===== config.mk =====
export PLATFORM = ihp-sg13g2
export DESIGN_NAME = xadc_avg_filter_flat
export DESIGN_NICKNAME = d
export VERILOG_FILES = /design/src/rtl/xadc_avg_filter_if.sv /design/src/rtl/xadc_avg_filter.sv /design/src/flat_wrapper.sv
export SDC_FILE = /design/constraint.sdc
export NUM_CORES = 1
export LEC_CHECK = 0
export BUFFER_PORTS_ARGS = -buffer_cell sg13g2_buf_2
export CAP_MARGIN = 20
export CORE_UTILIZATION = 35
export DETAILED_ROUTE_END_ITERATION = 10
export GPL_ROUTABILITY_DRIVEN = 0
export GPL_TIMING_DRIVEN = 0
export PLACE_DENSITY_LB_ADDON = 0.12
export RECOVER_POWER = 25
export SYNTH_ARGS = -nofsm -noshare
export SYNTH_HDL_FRONTEND = slang
export SYNTH_SLANG_ARGS = --single-unit

===== constraint.sdc =====
create_clock -name clk -period 4.73 [get_ports clk]
set_clock_uncertainty 0.1 [all_clocks]
set_input_delay 1.1825 -clock clk [delete_from_list [all_inputs] [get_ports clk]]
set_output_delay 1.1825 -clock clk [all_outputs]
set_load 0.05 [all_outputs]

===== src/rtl/xadc_avg_filter_if.sv =====
// Sample/average stream bundle between the XADC DRP reader and the averaging filter.
interface xadc_avg_filter_if;
    logic        smp_valid;
    logic [4:0]  smp_channel;
    logic [15:0] smp_data;
    logic        avg_valid;
    logic [2:0]  avg_slot;
    logic [15:0] avg_data;

    modport master (
        output smp_valid, smp_channel, smp_data,
        input  avg_valid, avg_slot, avg_data
    );

    modport slave (
        input  smp_valid, smp_channel, smp_data,
        output avg_valid, avg_slot, avg_data
    );
endinterface


===== src/rtl/xadc_avg_filter.sv =====
// Per-channel boxcar decimator for six XADC channels: 2**LOG2_N samples in, one average out.
// Optional sticky over-threshold alarms are built when XADC_AVG_ALARM_EN is defined.
module xadc_avg_filter #(
    parameter int unsigned LOG2_N = 4
) (
    input  logic               clk,
    input  logic               reset_n,
    xadc_avg_filter_if.slave   bus,
    input  logic               flush,
    input  logic [15:0]        thr_hi,
    input  logic               alarm_clr,
    output logic [5:0]         alarm
);
    localparam int unsigned AW = 12 + LOG2_N;
    // LOG2_N = 0 keeps a 1-bit counter pinned at 0 so every sample finishes.
    localparam int unsigned CW = (LOG2_N == 0) ? 1 : LOG2_N;
    localparam logic [CW-1:0] CNT_LAST = CW'((2 ** LOG2_N) - 1);

    logic [AW-1:0] r_acc [6];
    logic [CW-1:0] r_cnt [6];
    logic          r_avg_valid;
    logic [2:0]    r_avg_slot;
    logic [15:0]   r_avg_data;

    logic          w_hit;
    logic [2:0]    w_slot;
    logic [11:0]   w_s;
    logic [AW-1:0] w_sum;
    logic          w_take;
    logic          w_last;
    logic          w_unused_lsb;

    always_comb begin
        w_hit  = 1'b1;
        w_slot = '0;
        case (bus.smp_channel)
            5'b10110: w_slot = 3'd0;
            5'b11110: w_slot = 3'd1;
            5'b10111: w_slot = 3'd2;
            5'b11111: w_slot = 3'd3;
            5'b00000: w_slot = 3'd4;
            5'b00001: w_slot = 3'd5;
            default:  w_hit  = 1'b0;
        endcase
    end

    assign w_s          = bus.smp_data[15:4];
    assign w_unused_lsb = ^bus.smp_data[3:0];
    assign w_take       = bus.smp_valid && w_hit && !flush;
    assign w_last       = (r_cnt[w_slot] == CNT_LAST);
    assign w_sum        = r_acc[w_slot] + AW'(w_s);

    always_ff @(posedge clk or negedge reset_n) begin
        if (!reset_n) begin
            for (int unsigned i = 0; i < 6; i++) begin
                r_acc[i] <= '0;
                r_cnt[i] <= '0;
            end
            r_avg_valid <= 1'b0;
            r_avg_slot  <= '0;
            r_avg_data  <= '0;
        end else begin
            r_avg_valid <= w_take && w_last;
            if (flush) begin
                for (int unsigned i = 0; i < 6; i++) begin
                    r_acc[i] <= '0;
                    r_cnt[i] <= '0;
                end
            end else if (w_take) begin
                if (w_last) begin
                    r_acc[w_slot] <= '0;
                    r_cnt[w_slot] <= '0;
                    r_avg_slot    <= w_slot;
                    r_avg_data    <= {w_sum[LOG2_N +: 12], 4'h0};
                end else begin
                    r_acc[w_slot] <= w_sum;
                    r_cnt[w_slot] <= r_cnt[w_slot] + CW'(1);
                end
            end
        end
    end

    assign bus.avg_valid = r_avg_valid;
    assign bus.avg_slot  = r_avg_slot;
    assign bus.avg_data  = r_avg_data;

`ifdef XADC_AVG_ALARM_EN
    logic [5:0] r_alarm;
    logic [5:0] w_set;

    always_comb begin
        w_set = '0;
        if (r_avg_valid && (r_avg_data > thr_hi))
            w_set[r_avg_slot] = 1'b1;
    end

    // A set in the same cycle as alarm_clr survives the clear.
    always_ff @(posedge clk or negedge reset_n) begin
        if (!reset_n)
            r_alarm <= '0;
        else
            r_alarm <= (alarm_clr ? 6'b0 : r_alarm) | w_set;
    end

    assign alarm = r_alarm;
`else
    logic w_unused_alarm;
    assign w_unused_alarm = ^{thr_hi, alarm_clr};
    assign alarm          = '0;
`endif
endmodule


===== src/flat_wrapper.sv =====
// flat-port wrapper written by rule: the top's interface ports become plain ports
module xadc_avg_filter_flat 
#(
    parameter int unsigned LOG2_N = 4
)
  (clk, reset_n, flush, thr_hi, alarm_clr, alarm, bus_smp_valid, bus_smp_channel, bus_smp_data, bus_avg_valid, bus_avg_slot, bus_avg_data);
  xadc_avg_filter_if bus_i ();
  input  logic clk;
  input  logic reset_n;
  input  logic flush;
  input  logic [15:0] thr_hi;
  input  logic alarm_clr;
  output logic [5:0] alarm;
  input wire logic [$bits(bus_i.smp_valid)-1:0] bus_smp_valid;
  input wire logic [$bits(bus_i.smp_channel)-1:0] bus_smp_channel;
  input wire logic [$bits(bus_i.smp_data)-1:0] bus_smp_data;
  output wire logic [$bits(bus_i.avg_valid)-1:0] bus_avg_valid;
  output wire logic [$bits(bus_i.avg_slot)-1:0] bus_avg_slot;
  output wire logic [$bits(bus_i.avg_data)-1:0] bus_avg_data;
  assign bus_i.smp_valid = bus_smp_valid;
  assign bus_i.smp_channel = bus_smp_channel;
  assign bus_i.smp_data = bus_smp_data;
  assign bus_avg_valid = bus_i.avg_valid;
  assign bus_avg_slot = bus_i.avg_slot;
  assign bus_avg_data = bus_i.avg_data;
  xadc_avg_filter #(.LOG2_N(LOG2_N)) u_core (.clk(clk), .reset_n(reset_n), .bus(bus_i), .flush(flush), .thr_hi(thr_hi), .alarm_clr(alarm_clr), .alarm(alarm));
endmodule

# After elaboration in Yosys (flattened, before gate mapping)
# Index checks and enable logic that the tools add are counted.
word_totals:
  ff_bits: 136
  latch_bits: 0
  mem_bits_rw: 0
  romBits: 0
  input_bits: 42
  out_inout_bits: 26
  word_cells: 60
  mem_count: 0
op_classes:
  n_addsub: 2
  n_mul: 0
  div_mod_pow: 0
  order_cmp: 2
  eq_ne: 6
  n_shift: 0
  muxes: 20
  bitwise: 6
  n_reduce_logical: 9
ops:
  columns: ["cell", "n"]
  rows:
  - ["2-to-1 mux 96 bit", 3]
  - ["AND 96 bit", 1]
  - ["bitwise mux 96 bit", 1]
  - ["inverter 96 bit", 1]
  - ["2-to-1 mux 24 bit", 3]
  - ["binary-select mux 16 bit (select 3 bit)", 1]
  - ["demux 16 bit (select 3 bit)", 1]
  - ["2-to-1 mux 16 bit", 3]
  - ["AND 24 bit", 1]
  - ["bitwise mux 24 bit", 1]
  - ["inverter 24 bit", 1]
  - ["== test 5 bit, second input constant", 4]
  - ["adder 16 x 12 -> 16 bit", 1]
  - ["case mux 3 bit (5 select lines)", 1]
  - ["binary-select mux 4 bit (select 3 bit)", 1]
  - ["demux 4 bit (select 3 bit)", 1]
  - ["2-to-1 mux 4 bit", 3]
  - ["OR reduction 6 bit", 1]
  - ["== test 5 x 1 -> 1 bit, second input constant", 1]
  - ["logical NOT 5 bit", 1]
  - ["adder 4 x 1 -> 4 bit, second input constant", 1]
  - ["== test 4 bit, second input constant", 1]
  - ["greater-or-equal comparator 4 bit, second input constant", 1]
  - ["logical AND 1 bit", 4]
  - ["other kinds (7)", 7]

# Longest topological paths before layout
# Gate-level depths: netlist of run 1.
logic_depth:
  word_depth: 12
  ltp_mapped: 17

# Worst setup path before layout of run 1
# No wires, ideal clock.
synth_timing:
  kind: "input-to-reg"
  startpoint: "input bus_smp_channel[1]"
  endpoint: "register u_core.r_acc[31] (netlist name)"
  setup_time_ps: 129
  arrival_ps: 3284
  t_required_ps: 4501
  slack_ps: 1217
  stages: 15
  n_path_buf: 4
  path_cell_list: "buf_8 or4_1 buf_4 o21ai_1 buf_4 mux2_1 a221oi_1 buf_1 xnor2_1 nor4_1 and4_1 nor3_1 nor4_2 xor2_1 o21ai_1"
synth_between:
  elab_chain_cells: 12
  elab_cells_between_ends: 32
  classes_between: "add/sub: 1; order compare: 2; eq/ne: 6; mux: 14; bitwise: 3; reduce/logical: 6"
synth_rtl:
  columns: ["element", "line_no", "text"]
  rows:
  - ["start, declared", "flat_wrapper.sv:15", "input wire logic [$bits(bus_i.smp_channel)-1:0] bus_smp_channel;"]
  - ["branches (longest 12 deep; another with adder 16 x 12 -> 16 bit)", null, null]
  - ["end signal, assigned by index", "xadc_avg_filter.sv:76", "r_acc[w_slot] <= w_sum;"]
  - ["end, declared", "xadc_avg_filter.sv:19", "logic [AW-1:0] r_acc [6];"]
# Several ways; the timed one is not identified. The select of a mux whose other input is x is not followed.
# A chain may end at the register's enable or synchronous reset.

# Worst setup path after layout of run 1
layout_timing:
  startpoint: "input bus_smp_channel[3]"
  endpoint: "register u_core.r_acc[73] (netlist name)"
# Same word-level chain as after synthesis.

==> results of run 1 <==
==> timing repair <==
| item | in CTS | in global routing |
|---|---|---|
| setup buffers | 2 | 2 |
| resized for setup | 2 | 5 |
| endpoints found under the hold margin | 0 | 0 |
| pin swaps | 1 | 1 |
| endpoints found under the setup margin | 38 | 44 |
==> power by group through the flow <==
stage | registers, mW | logic, mW | clock network [mW]
finish | 1.57 | 0.242 | 1.45
CTS | 1.57 | 0.239 | 1.45
global route | 1.57 | 0.262 | 1.51
floorplan | 1.58 | 0.136 | 0
detailed placement | 1.58 | 0.237 | 0
global placement | 1.59 | 0.222 | 0
==> stage by stage <==
stage / setup WS (ns) / util / setup TNS, ns / hold WS (ns) / std cells
detailed placement: -0.588 / 0.378 / -28.07 / 0.174 / 1061
floorplan: 1.22 / - / 0 / 0.160 / 950
global route: 0.00508 / 0.418 / 0 / 0.195 / 1122
global placement: 0.0457 / 0.364 / 0 / 0.171 / 983
finish: 0.192 / 0.418 / 0 / 0.179 / 1122
CTS: 0.00227 / 0.417 / 0 / 0.182 / 1120
==> critical path: cells and delay by family <==
kind	cells	cell delay (ns)
AND/OR/NAND/NOR	5	0.62
buffers and inverters	13	2.29
AO/OA/AOI/OAI	5	0.58
==> sequential cells by signal, summed over array words and instances, names as in the netlist <==
| name | flops |
|---|---|
| u_core.bus.avg_slot | 3 |
| u_core.r_cnt | 24 |
| u_core.r_acc | 96 |
| u_core.bus.avg_valid | 1 |
| u_core.bus.avg_data | 12 |
==> area by class of cell <==
class | count | area (µm²)
Timing Repair Buffer | 115 | 905
Clock buffer | 49 | 1500
Buffer | 89 | 800
Tie cell | 10 | 72.6
Multi-Input combinational cell | 687 | 6780
Clock inverter | 8 | 43.5
Fill cell | 2571 | 23600
Sequential cell | 136 | 6660
Inverter | 28 | 154
==> cells in the final DEF (no fill, tap or decap), types with 2 or more instances in the layout <==
cell	netlist	final
or3_1	8	8
a21o_1	12	12
nand2b_1	23	23
nor2b_1	11	11
buf_8	4	37
buf_2	25	64
a21oi_1	46	45
and4_1	7	7
and2_1	14	14
xor2_1	5	5
buf_16	0	16
nor4_2	3	4
nor3_1	20	20
or2_1	12	12
nor4_1	9	8
nand3b_1	20	20
o21ai_1	147	147
nand4_1	10	10
inv_1	27	35
and3_1	6	6
dfrbpq_1	136	136
buf_1	54	130
a221oi_1	19	19
nand2_1	149	147
a22oi_1	12	12
nand2_2	0	2
mux2_1	35	35
xnor2_1	20	20
or4_1	6	6
nand3_1	23	23
a21oi_2	1	2
tielo	1	10
nor3_2	3	3
nor2_1	66	66
buf_4	6	6
==> routing by layer <==
| layer | share of wire | GRT usage | vias to the layer above |
|---|---|---|---|
| Metal3 | 0.48 | 0.165 | 240 |
| Metal5 | 0 | 0 | - |
| Metal4 | 0.040 | 0.00244 | 2 |
| Metal2 | 0.48 | 0.224 | 3751 |
| Metal1 | - | - | 3704 |
==> synthesized netlist by cell type (all sizes together) (7+ instances only) <==
library cell  count
a21o             12
a21oi            47
a221oi           19
a22oi            12
and2             14
and4              7
buf              89
dfrbpq          136
inv              28
mux2             35
nand2           149
nand2b           23
nand3            23
nand3b           20
nand4            10
nor2             66
nor2b            11
nor3             23
nor4             12
o21ai           147
or2              12
or3               8
xnor2            20
==> worst max path at each step <==
stage / start / depth (start not counted) / end / slack (ns)
final: bus_smp_channel[3] / 23 / u_core.r_acc[73]$_DFFE_PN0P_ / 0.19
after global routing: bus_smp_channel[0] / 22 / u_core.r_acc[45]$_DFFE_PN0P_ / 0.005
after CTS: bus_smp_channel[0] / 22 / u_core.r_acc[56]$_DFFE_PN0P_ / 0.002
after detailed placement: bus_smp_channel[0] / 21 / u_core.r_acc[91]$_DFFE_PN0P_ / -0.59
after global placement: bus_smp_channel[3] / 15 / u_core.r_acc[31]$_DFFE_PN0P_ / 0.05
after floorplan: bus_smp_channel[1] / 15 / u_core.r_acc[31]$_DFFE_PN0P_ / 1.22
==> cell families (layout without fill, tap and decap cells) <==
kind of cell | Yosys count | after routing | share of synthesized area
other | 1 | 10 | 0.000505
buffers and inverters | 117 | 289 | 0.0664
AOI/OAI and AO/OA | 237 | 237 | 0.162
muxes | 35 | 35 | 0.0442
xor gates and xnor gates | 25 | 25 | 0.0252
DFF | 136 | 136 | 0.463
and+or+nand+nor | 390 | 390 | 0.239
==> out/results.txt, run 1 <==
DP HPWL = 32.3 mm
grt ovf = 0
HP Start = u_core.r_acc[37]$_DFFE_PN0P_
Crit. End Element = flip-flop
synth top area cells = dfrbpq_1 46%, o21ai_1 9.3%, nand2_1 7.5%, mux2_1 4.4%, nor2_1 3.3%
register bit total from synthesis = 136
routed len/inst = 37.2 µm
max-cap check violation count = 0
routed wl Metal4 = 1.69 mm
worst hold stages = 2
RSZ-0062 raised after global routing = false
number of DRC markers in iteration 0 = 547
dpl cell area = 15300 µm²
final instance area = 16900 µm²
Tot GR Track Use = 0.0965
final routed DRC violation total = 0
Seq/Total Area, Yosys = 0.463
Rows = 53
largest net degree at the start of global routing = 17
Peak VDD IR = 3.62 mV
die area = 56500 µm²
Worst-Margin Slew = 0.580 ns
CP max stage delay = 0.28 ns
first-pass GRT wire length = 60.5 mm
Die Span Y = 238 µm
Hold Path End = u_core.r_acc[37]$_DFFE_PN0P_
Clk Latency, worst-skew pair = 0.37 ns
initial antenna violation count = 0
Leak Pwr = 1550 nW
Initial Util = 0.355
TritonCTS Buffers = 49
Slowest cell on crit path = buf_1
max-fanout violation count = 1
RR Endpoint = u_core.r_acc[29]$_DFFE_PN0P_
Via density = 6.86
DRT Pass-1 Iters = 4
Final Hold Vio Count = 0
Longest Clk Path Bufs = 3
RR Startpoint = u_core.r_acc[74]$_DFFE_PN0P_
crit path kind = in -> reg
Area Growth Syn to Fin = 17.7%
Pins Over Slew Limit = 0
# port buffers = 33
Primary FF master, synth = dfrbpq_1
Metal3 wire length = 20.1 mm
cell count after synthesis = 941
WL Metal2 = 20.0 mm
maximum clock rate = 220 MHz
Cell Int Power = 2.65 mW
critical path peak fanout = 8
Synth Warn # = 1
number of H-tree levels = 5
Comb power frac = 0.074
IO Pins = 68
total power = 3.26 mW
P_sw = 613 µW
FF-to-FF path depth = 11
Final min period = 4.54 ns
Pwr Density = 193 nW/µm²
Reg2Reg Setup Slack = 2.04 ns
ANT cells = 0
Synth cell types = 34
Antenna Violating Nets Remaining = 0
Post-Route WL = 41.8 mm
critical path required time = 4.86 ns
Flop pwr share = 0.482
share of cells above drive strength 1 = 0.120
crit share post-route = 0.959
mapped cell area = 14400 µm²
core box area = 40500 µm²
Setup violations, final = 0
Rel. slew slack = 0.769
Clock transition at path regs = 0.02 ns
Final #Nets = 1158
root buffer cell = buf_8
crit-path cells = buf_2, buf_4, buf_1, buf_2, buf_1, buf_2, buf_1, buf_2, buf_1, nor2_1, a22oi_1, o21ai_1, a221oi_1, o21ai_1, nor2b_1, nand2_2, and2_1, buf_1, nand2_1, buf_2, buf_2, buf_1, o21ai_1
CP Data Arrival Time = 4.67 ns
Sw Ratio = 0.188
Well Taps = 0
failing checks = max-fanout violations
clock network power share = 0.444
DR vias = 7697
area fraction of the dominant cell type after synthesis = 0.463
# hold bufs at CTS = 0
Die Wd = 238 µm
startpoint type of the worst setup path = input pin
CTS sink cnt = 136
post-synth top area cell = dfrbpq_1
status = complete, but fails checks
hold crit path type = reg -> reg
number of global-route vias before repair = 7775
Mapped Avg Cell Area = 15.3 µm²
CTS tree = done
No activity file was read; power rests on OpenSTA's default activity.
==> run 2, diff against run 1 <==
--- a/config.mk
+++ b/config.mk
@@ -13,6 +13,7 @@
 export GPL_TIMING_DRIVEN = 0
 export PLACE_DENSITY_LB_ADDON = 0.12
 export RECOVER_POWER = 25
+export REMOVE_ABC_BUFFERS = 1
 export SYNTH_ARGS = -nofsm -noshare
 export SYNTH_HDL_FRONTEND = slang
 export SYNTH_SLANG_ARGS = --single-unit
==> constraint.sdc (replaced) <==
create_clock -name clk -period 5.7 [get_ports clk]
set_clock_uncertainty 0.1 [all_clocks]
set_input_delay 1.425 -clock clk [delete_from_list [all_inputs] [get_ports clk]]
set_output_delay 1.425 -clock clk [all_outputs]
set_load 0.05 [all_outputs]
==> run 2 against run 1 <==
Net effect: the flow still finishes with violations (max-fanout violations); wire length barely moved; sequential power shrank 17%; non-clock buffer count shrank 50; cell area down 3.1%; die area did not move; global-route usage is essentially flat; setup slack improved by 0.080 ns; critical path type unchanged; largest cell class unchanged.
==> out/results.txt, run 2 (same netlist as run 1, synthesis figures left out) <==
critical path required time = 5.83 ns (was 4.86 ns)
CTS tree = done (unchanged)
Leak Pwr = 1580 nW (was 1550 nW)
crit path kind = in -> reg (unchanged)
CP startpoint = bus_smp_channel[3] (unchanged)
root buffer cell = buf_8 (unchanged)
IO Pins = 68 (unchanged)
Die Wd = 238 µm (unchanged)
DR vias = 7547 (was 7697)
final routed DRC violation total = 0 (unchanged)
Pins Over Slew Limit = 0 (unchanged)
Antenna Violating Nets Remaining = 0 (unchanged)
startpoint type of the worst setup path = input pin (unchanged)
CP max stage delay = 0.28 ns (about the same)
Worst-Margin Slew = 0.619 ns (was 0.580 ns)
RR Startpoint = u_core.r_acc[64]$_DFFE_PN0P_ (was u_core.r_acc[74]$_DFFE_PN0P_)
crit-path cells = buf_2, buf_1, buf_1, buf_1, or4_1, buf_1, o21ai_1, buf_2, buf_1, buf_2, mux2_1, a221oi_1, o21ai_1, nor2b_1, and2_1, buf_1, nand2_1, buf_1, buf_2, buf_1, o21ai_1 (was buf_2, buf_4, buf_1, buf_2, buf_1, buf_2, buf_1, buf_2, buf_1, nor2_1, a22oi_1, o21ai_1, a221oi_1, o21ai_1, nor2b_1, nand2_2, and2_1, buf_1, nand2_1, buf_2, buf_2, buf_1, o21ai_1)
core box area = 40500 µm² (unchanged)
Final Hold Vio Count = 0 (unchanged)
Area Growth Syn to Fin = 14.0% (was 17.7%)
# port buffers = 36 (was 33)
Pwr Density = 165 nW/µm² (was 193 nW/µm²)
dpl cell area = 14800 µm² (was 15300 µm²)
RR Endpoint = u_core.r_acc[31]$_DFFE_PN0P_ (was u_core.r_acc[29]$_DFFE_PN0P_)
ANT cells = 0 (unchanged)
Final #Nets = 1108 (was 1158)
Longest Clk Path Bufs = 3 (unchanged)
largest net degree at the start of global routing = 17 (unchanged)
Slowest cell on crit path = or4_1 (was buf_1)
critical path peak fanout = 8 (unchanged)
crit share post-route = 0.952
Clock transition at path regs = 0.03 ns (was 0.02 ns)
Clk Latency, worst-skew pair = 0.37 ns (about the same)
maximum clock rate = 184 MHz
Crit path top cell by count = buf_1
number of DRC markers in iteration 0 = 433 (was 547)
number of flip-flops in the largest register = 96 (unchanged)
Peak VDD IR = 3.63 mV (was 3.62 mV)
DRT Pass-1 Iters = 5 (was 4)
max-cap check violation count = 0 (unchanged)
Reg with most FFs = u_core.r_acc (unchanged)
Rows = 53 (unchanged)
# hold bufs at CTS = 0 (unchanged)
WL Metal2 = 20.5 mm (was 20.0 mm)
CTS sink cnt = 136 (unchanged)
worst setup path end = u_core.bus.avg_data[12]$_DFFE_PN0P_ (was u_core.r_acc[73]$_DFFE_PN0P_)
Crit. End Element = flip-flop (unchanged)
commonest non-fill, non-tap cells in the layout = 149 x nand2_1, 147 x o21ai_1, 136 x dfrbpq_1 (was 147 x o21ai_1, 147 x nand2_1, 136 x dfrbpq_1)
Tot GR Track Use = 0.0968 (was 0.0965)
Rel. slew slack = 0.753 (was 0.769)
share of cells above drive strength 1 = 0.0933 (was 0.120)
die area = 56500 µm² (unchanged)
number of H-tree levels = 5 (unchanged)
failing checks = max-fanout violations (unchanged)
grt ovf = 0 (unchanged)
hold crit path type = reg -> reg (unchanged)
Setup violations, final = 0 (unchanged)
Metal3 wire length = 18.8 mm (was 20.1 mm)
CP Data Arrival Time = 5.56 ns (was 4.67 ns)
Post-Route WL = 41.7 mm (was 41.8 mm)
routed len/inst = 38.9 µm (was 37.2 µm)
Die Span Y = 238 µm (unchanged)
TritonCTS Buffers = 49 (unchanged)
Reg2Reg Setup Slack = 2.96 ns (was 2.04 ns)
first-pass GRT wire length = 60.0 mm (was 60.5 mm)
Initial Util = 0.355 (unchanged)
final instance area = 16400 µm² (was 16900 µm²)
status = complete, but fails checks (unchanged)
Well Taps = 0 (unchanged)
FF-to-FF path depth = 11 (unchanged)
initial antenna violation count = 0 (unchanged)
Via density = 7.04 (was 6.86)
Filler cells = 2566 (was 2571)
RSZ-0062 raised after global routing = false (unchanged)
final design utilization = 0.405 (was 0.418)
max-fanout violation count = 1 (unchanged)
routed wl Metal4 = 2.31 mm (was 1.69 mm)
most common cell after layout, fill and taps aside = nand2_1
number of global-route vias before repair = 7521 (was 7775)
Final min period = 5.43 ns
DP HPWL = 31.2 mm (was 32.3 mm)
## run 2: cell types whose count changed in the layout (fill, tap and decap cells not counted)
cell	previous run	this run
buf_2	64	41
buf_1	130	111
buf_4	6	2
buf_8	37	33
nand2_1	147	149
nand2_2	2	0
a21oi_1	45	46
a21oi_2	2	1
nor4_1	8	9
nor4_2	4	3
## run 2: layout make-up
| class | instances | area [µm²] | share of cell area |
|---|---|---|---|
| Clock buffer | 49 | 1500 | 0.0917 |
| Timing Repair Buffer | 154 | 1210 | 0.0736 |
| Multi-Input combinational cell | 687 | 6760 | 0.412 |
| Sequential cell | 136 | 6660 | 0.406 |
| Inverter | 28 | 154 | 0.00940 |
| Tie cell | 10 | 72.6 | 0.00442 |
| Clock inverter | 8 | 43.5 | 0.00265 |
## run 2: where the power goes
part	switching, mW	internal, mW
sequential	0.00250	1.30
combinational	0.135	0.0528
clock	0.374	0.836
total	0.511	2.19
## run 2: layer usage
metal   global-route usage  up-vias  share of wire
Metal3               0.158      204           0.45
Metal2               0.231     3742           0.49
Metal4             0.00548        6          0.055
Metal1                   -     3595              -
Metal5            0.000726        -         0.0024
## run 2: stage by stage
| step | setup TNS (ns) | setup slack [ns] | hold WS, ns | instances | power [mW] |
|---|---|---|---|---|---|
| global placement | -146.29 | -1.80 | 0.170 | 897 | 1.49 |
| floorplan | 0 | 0.887 | 0.160 | 861 | 1.41 |
| detailed placement | -28.46 | -0.618 | 0.174 | 1011 | 1.50 |
| CTS | 0 | 0.0559 | 0.180 | 1071 | 2.70 |
| global route | 0 | 0.0494 | 0.194 | 1072 | 2.76 |
| finish | 0 | 0.273 | 0.179 | 1072 | 2.70 |
## run 2: worst min path at each step
stage	from	to	slack [ns]	depth (start not counted)
6_report	u_core.r_acc[76]$_DFFE_PN0P_	u_core.r_acc[76]$_DFFE_PN0P_	0.18	2
5_1_grt	u_core.r_cnt[22]$_DFFE_PN0P_	u_core.r_cnt[22]$_DFFE_PN0P_	0.19	2
4_1_cts	u_core.r_acc[76]$_DFFE_PN0P_	u_core.r_acc[76]$_DFFE_PN0P_	0.18	2
3_5_place_dp	u_core.r_acc[76]$_DFFE_PN0P_	u_core.r_acc[76]$_DFFE_PN0P_	0.17	2
3_3_place_gp	u_core.r_acc[37]$_DFFE_PN0P_	u_core.r_acc[37]$_DFFE_PN0P_	0.17	2
2_1_floorplan	u_core.r_acc[49]$_DFFE_PN0P_	u_core.r_acc[49]$_DFFE_PN0P_	0.16	2
## run 2: critical path, delay by kind of cell
kind	cells	cell delay (ns)
AO/OA/AOI/OAI	4	0.65
buffers and inverters	12	2.48
multiplexers	1	0.20
AND/OR/NAND/NOR	4	0.79
## run 2: what timing repair did
action,in CTS,in global routing
pin swaps,1,1
gates resized for setup,0,6
setup buffers,3,1
setup endpoints to repair,37,43
==> run 3, diff against run 2 <==
==> constraint.sdc (replaced) <==
create_clock -name clk -period 4.7 [get_ports clk]
set_clock_uncertainty 0.1 [all_clocks]
set_input_delay 1.175 -clock clk [delete_from_list [all_inputs] [get_ports clk]]
set_output_delay 1.175 -clock clk [all_outputs]
set_load 0.05 [all_outputs]
==> run 3 against run 2 <==
Net effect: final cell count up 0.75%; cell area is 1.1% higher; wire length hardly changed; non-clock buffer count is 8 higher; global-route usage about the same; total power grew 22%; combinational power is 27% higher; clock-buffer cell count unchanged; highest routed layer unchanged; utilization grew 0.43 points; die area stayed put; largest power group unchanged; the run still ends with max-fanout violations unresolved; via count barely moved.
==> out/results.txt, run 3 (same netlist as run 1, synthesis figures left out) <==
status = complete, but fails checks (unchanged)
failing checks = max-fanout violations (unchanged)
routed len/inst = 38.7 µm (was 38.9 µm)
RR Endpoint = u_core.r_acc[63]$_DFFE_PN0P_ (was u_core.r_acc[31]$_DFFE_PN0P_)
crit path kind = in -> reg (unchanged)
CTS sink cnt = 136 (unchanged)
# port buffers = 36 (unchanged)
grt ovf = 0 (unchanged)
WL Metal2 = 20.3 mm (was 20.5 mm)
Pins Over Slew Limit = 0 (unchanged)
Final min period = 4.56 ns
CTS tree = done (unchanged)
Rows = 53 (unchanged)
Clock transition at path regs = 0.03 ns (about the same)
critical path required time = 4.84 ns (was 5.83 ns)
Tot GR Track Use = 0.0969 (was 0.0968)
critical path peak fanout = 8 (unchanged)
HP Start = u_core.r_acc[76]$_DFFE_PN0P_ (unchanged)
Clk Latency, worst-skew pair = 0.38 ns (was 0.37 ns)
Longest Clk Path Bufs = 3 (unchanged)
root buffer cell = buf_8 (unchanged)
most common cell after layout, fill and taps aside = nand2_1 (unchanged)
IO Pins = 68 (unchanged)
startpoint type of the worst setup path = input pin (unchanged)
CP startpoint = bus_smp_channel[3] (unchanged)
number of H-tree levels = 5 (unchanged)
largest net degree at the start of global routing = 17 (unchanged)
number of DRC markers in iteration 0 = 442 (was 433)
share of cells above drive strength 1 = 0.114 (was 0.0933)
Hold Path End = u_core.r_acc[76]$_DFFE_PN0P_ (unchanged)
Worst-Margin Slew = 0.520 ns (was 0.619 ns)
hold crit path type = reg -> reg (unchanged)
RSZ-0062 raised after global routing = false (unchanged)
commonest non-fill, non-tap cells in the layout = 148 x nand2_1, 147 x o21ai_1, 136 x dfrbpq_1 (was 149 x nand2_1, 147 x o21ai_1, 136 x dfrbpq_1)
Reg2Reg Setup Slack = 2.24 ns (was 2.96 ns)
worst hold stages = 2 (unchanged)
maximum clock rate = 219 MHz
Pwr Density = 198 nW/µm² (was 165 nW/µm²)
Metal3 wire length = 18.9 mm (was 18.8 mm)
DRT Pass-1 Iters = 4 (was 5)
Post-Route WL = 41.7 mm (about the same)
Die Span Y = 238 µm (unchanged)
ANT cells = 0 (unchanged)
first-pass GRT wire length = 60.1 mm (was 60.0 mm)
number of global-route vias before repair = 7527 (was 7521)
TritonCTS Buffers = 49 (unchanged)
DP Worst Slack = -1.37 ns (was -0.618 ns)
DR vias = 7544 (was 7547)
# hold bufs at CTS = 0 (unchanged)
DP HPWL = 31.2 mm (unchanged)
Reg with most FFs = u_core.r_acc (unchanged)
die area = 56500 µm² (unchanged)
final design utilization = 0.409 (was 0.405)
core box area = 40500 µm² (unchanged)
Rel. slew slack = 0.792 (was 0.753)
Crit. End Element = flip-flop (unchanged)
setup ws final = 0.141 ns (was 0.273 ns)
Initial Util = 0.355 (unchanged)
Via density = 6.99 (was 7.04)
Final #Nets = 1116 (was 1108)
Die Wd = 238 µm (unchanged)
final routed DRC violation total = 0 (unchanged)
Cell Count Post-Placement = 1011 (unchanged)
number of flip-flops in the largest register = 96 (unchanged)
FF-to-FF path depth = 13 (was 11)
Setup violations, final = 0 (unchanged)
max-cap check violation count = 0 (unchanged)
CP Data Arrival Time = 4.70 ns (was 5.56 ns)
Peak VDD IR = 4.38 mV (was 3.63 mV)
Area Growth Syn to Fin = 15.2% (was 14.0%)
RR Startpoint = u_core.r_acc[52]$_DFFE_PN0P_ (was u_core.r_acc[64]$_DFFE_PN0P_)
crit share post-route = 0.970
Final Hold Vio Count = 0 (unchanged)
initial antenna violation count = 0 (unchanged)
Antenna Violating Nets Remaining = 0 (unchanged)
max-fanout violation count = 1 (unchanged)
Leak Pwr = 1580 nW (about the same)
routed wl Metal4 = 2.46 mm (was 2.31 mm)
Well Taps = 0 (unchanged)
non-filler cells, final = 1080 (was 1072)
## run 3: cell types whose count changed in the layout (fill, tap and decap cells not counted)
cell	previous run	this run
buf_1	111	99
buf_8	33	37
nor3_2	3	4
nor2b_1	11	10
nor2b_2	0	1
buf_2	41	56
nand2_1	149	148
buf_4	2	3
nand2_2	0	1
nor3_1	20	19
## run 3: worst max-delay path by stage
stage	endpoint	slack, ns	depth (start not counted)
after floorplan	u_core.r_acc[31]$_DFFE_PN0P_	0.14	11
final	u_core.bus.avg_data[12]$_DFFE_PN0P_	0.14	21
after detailed placement	u_core.bus.avg_data[12]$_DFFE_PN0P_	-1.37	20
after global placement	u_core.bus.avg_slot[1]$_DFFE_PN0P_	-2.55	10
after CTS	u_core.bus.avg_data[12]$_DFFE_PN0P_	0.0007	21
after global routing	u_core.bus.avg_data[12]$_DFFE_PN0P_	0.01	21
## run 3: final cells by class
type,count,area [µm²]
Inverter,28,154
Fill cell,2555,23900
Clock inverter,8,43.5
Multi-Input combinational cell,687,6770
Sequential cell,136,6660
Tie cell,10,72.6
Clock buffer,49,1500
Timing Repair Buffer,162,1360
## run 3: through the flow
stage | hold WS [ns] | setup TNS, ns | power (mW) | instance area, µm²
finish | 0.178 | 0 | 3.28 | 16600
global route | 0.194 | 0 | 3.36 | 16600
CTS | 0.180 | 0 | 3.28 | 16500
detailed placement | 0.174 | -111.28 | 1.82 | 14800
global placement | 0.170 | -248.08 | 1.80 | 14000
floorplan | 0.160 | 0 | 1.71 | 13600
## run 3: timing repair
item,4_1_cts,5_1_grt
endpoints found under the hold margin,0,0
resized for setup,19,5
pin swaps,5,4
endpoints found under the setup margin,115,72
setup buffers,8,5
cloned,0,0
## run 3: critical path, cell delays in order
cell      delay [ns]
buf_2           0.06
buf_1           0.17
buf_2           0.19
buf_2           0.16
or4_1           0.26
buf_2           0.19
o21ai_1         0.13
buf_4           0.18
buf_2           0.16
buf_2           0.19
mux2_1          0.20
a221oi_1        0.23
o21ai_1         0.15
nor2b_2         0.13
and2_1          0.20
buf_2           0.20
nand2_1         0.09
buf_2           0.17
buf_2           0.19
buf_2           0.16
o21ai_1         0.11
## run 3: routing by layer
layer	GRT usage	share of wire	up-vias
Metal3	0.159	0.45	229
Metal2	0.230	0.49	3702
Metal1	-	-	3607
Metal5	0.000726	0.0025	-
Metal4	0.00548	0.059	6
## run 3: report_power, final
group | total (mW) | internal (mW) | switching (mW)
combinational | 0.237 | 0.0720 | 0.164
clock | 1.47 | 1.01 | 0.453
sequential | 1.58 | 1.58 | 0.00303
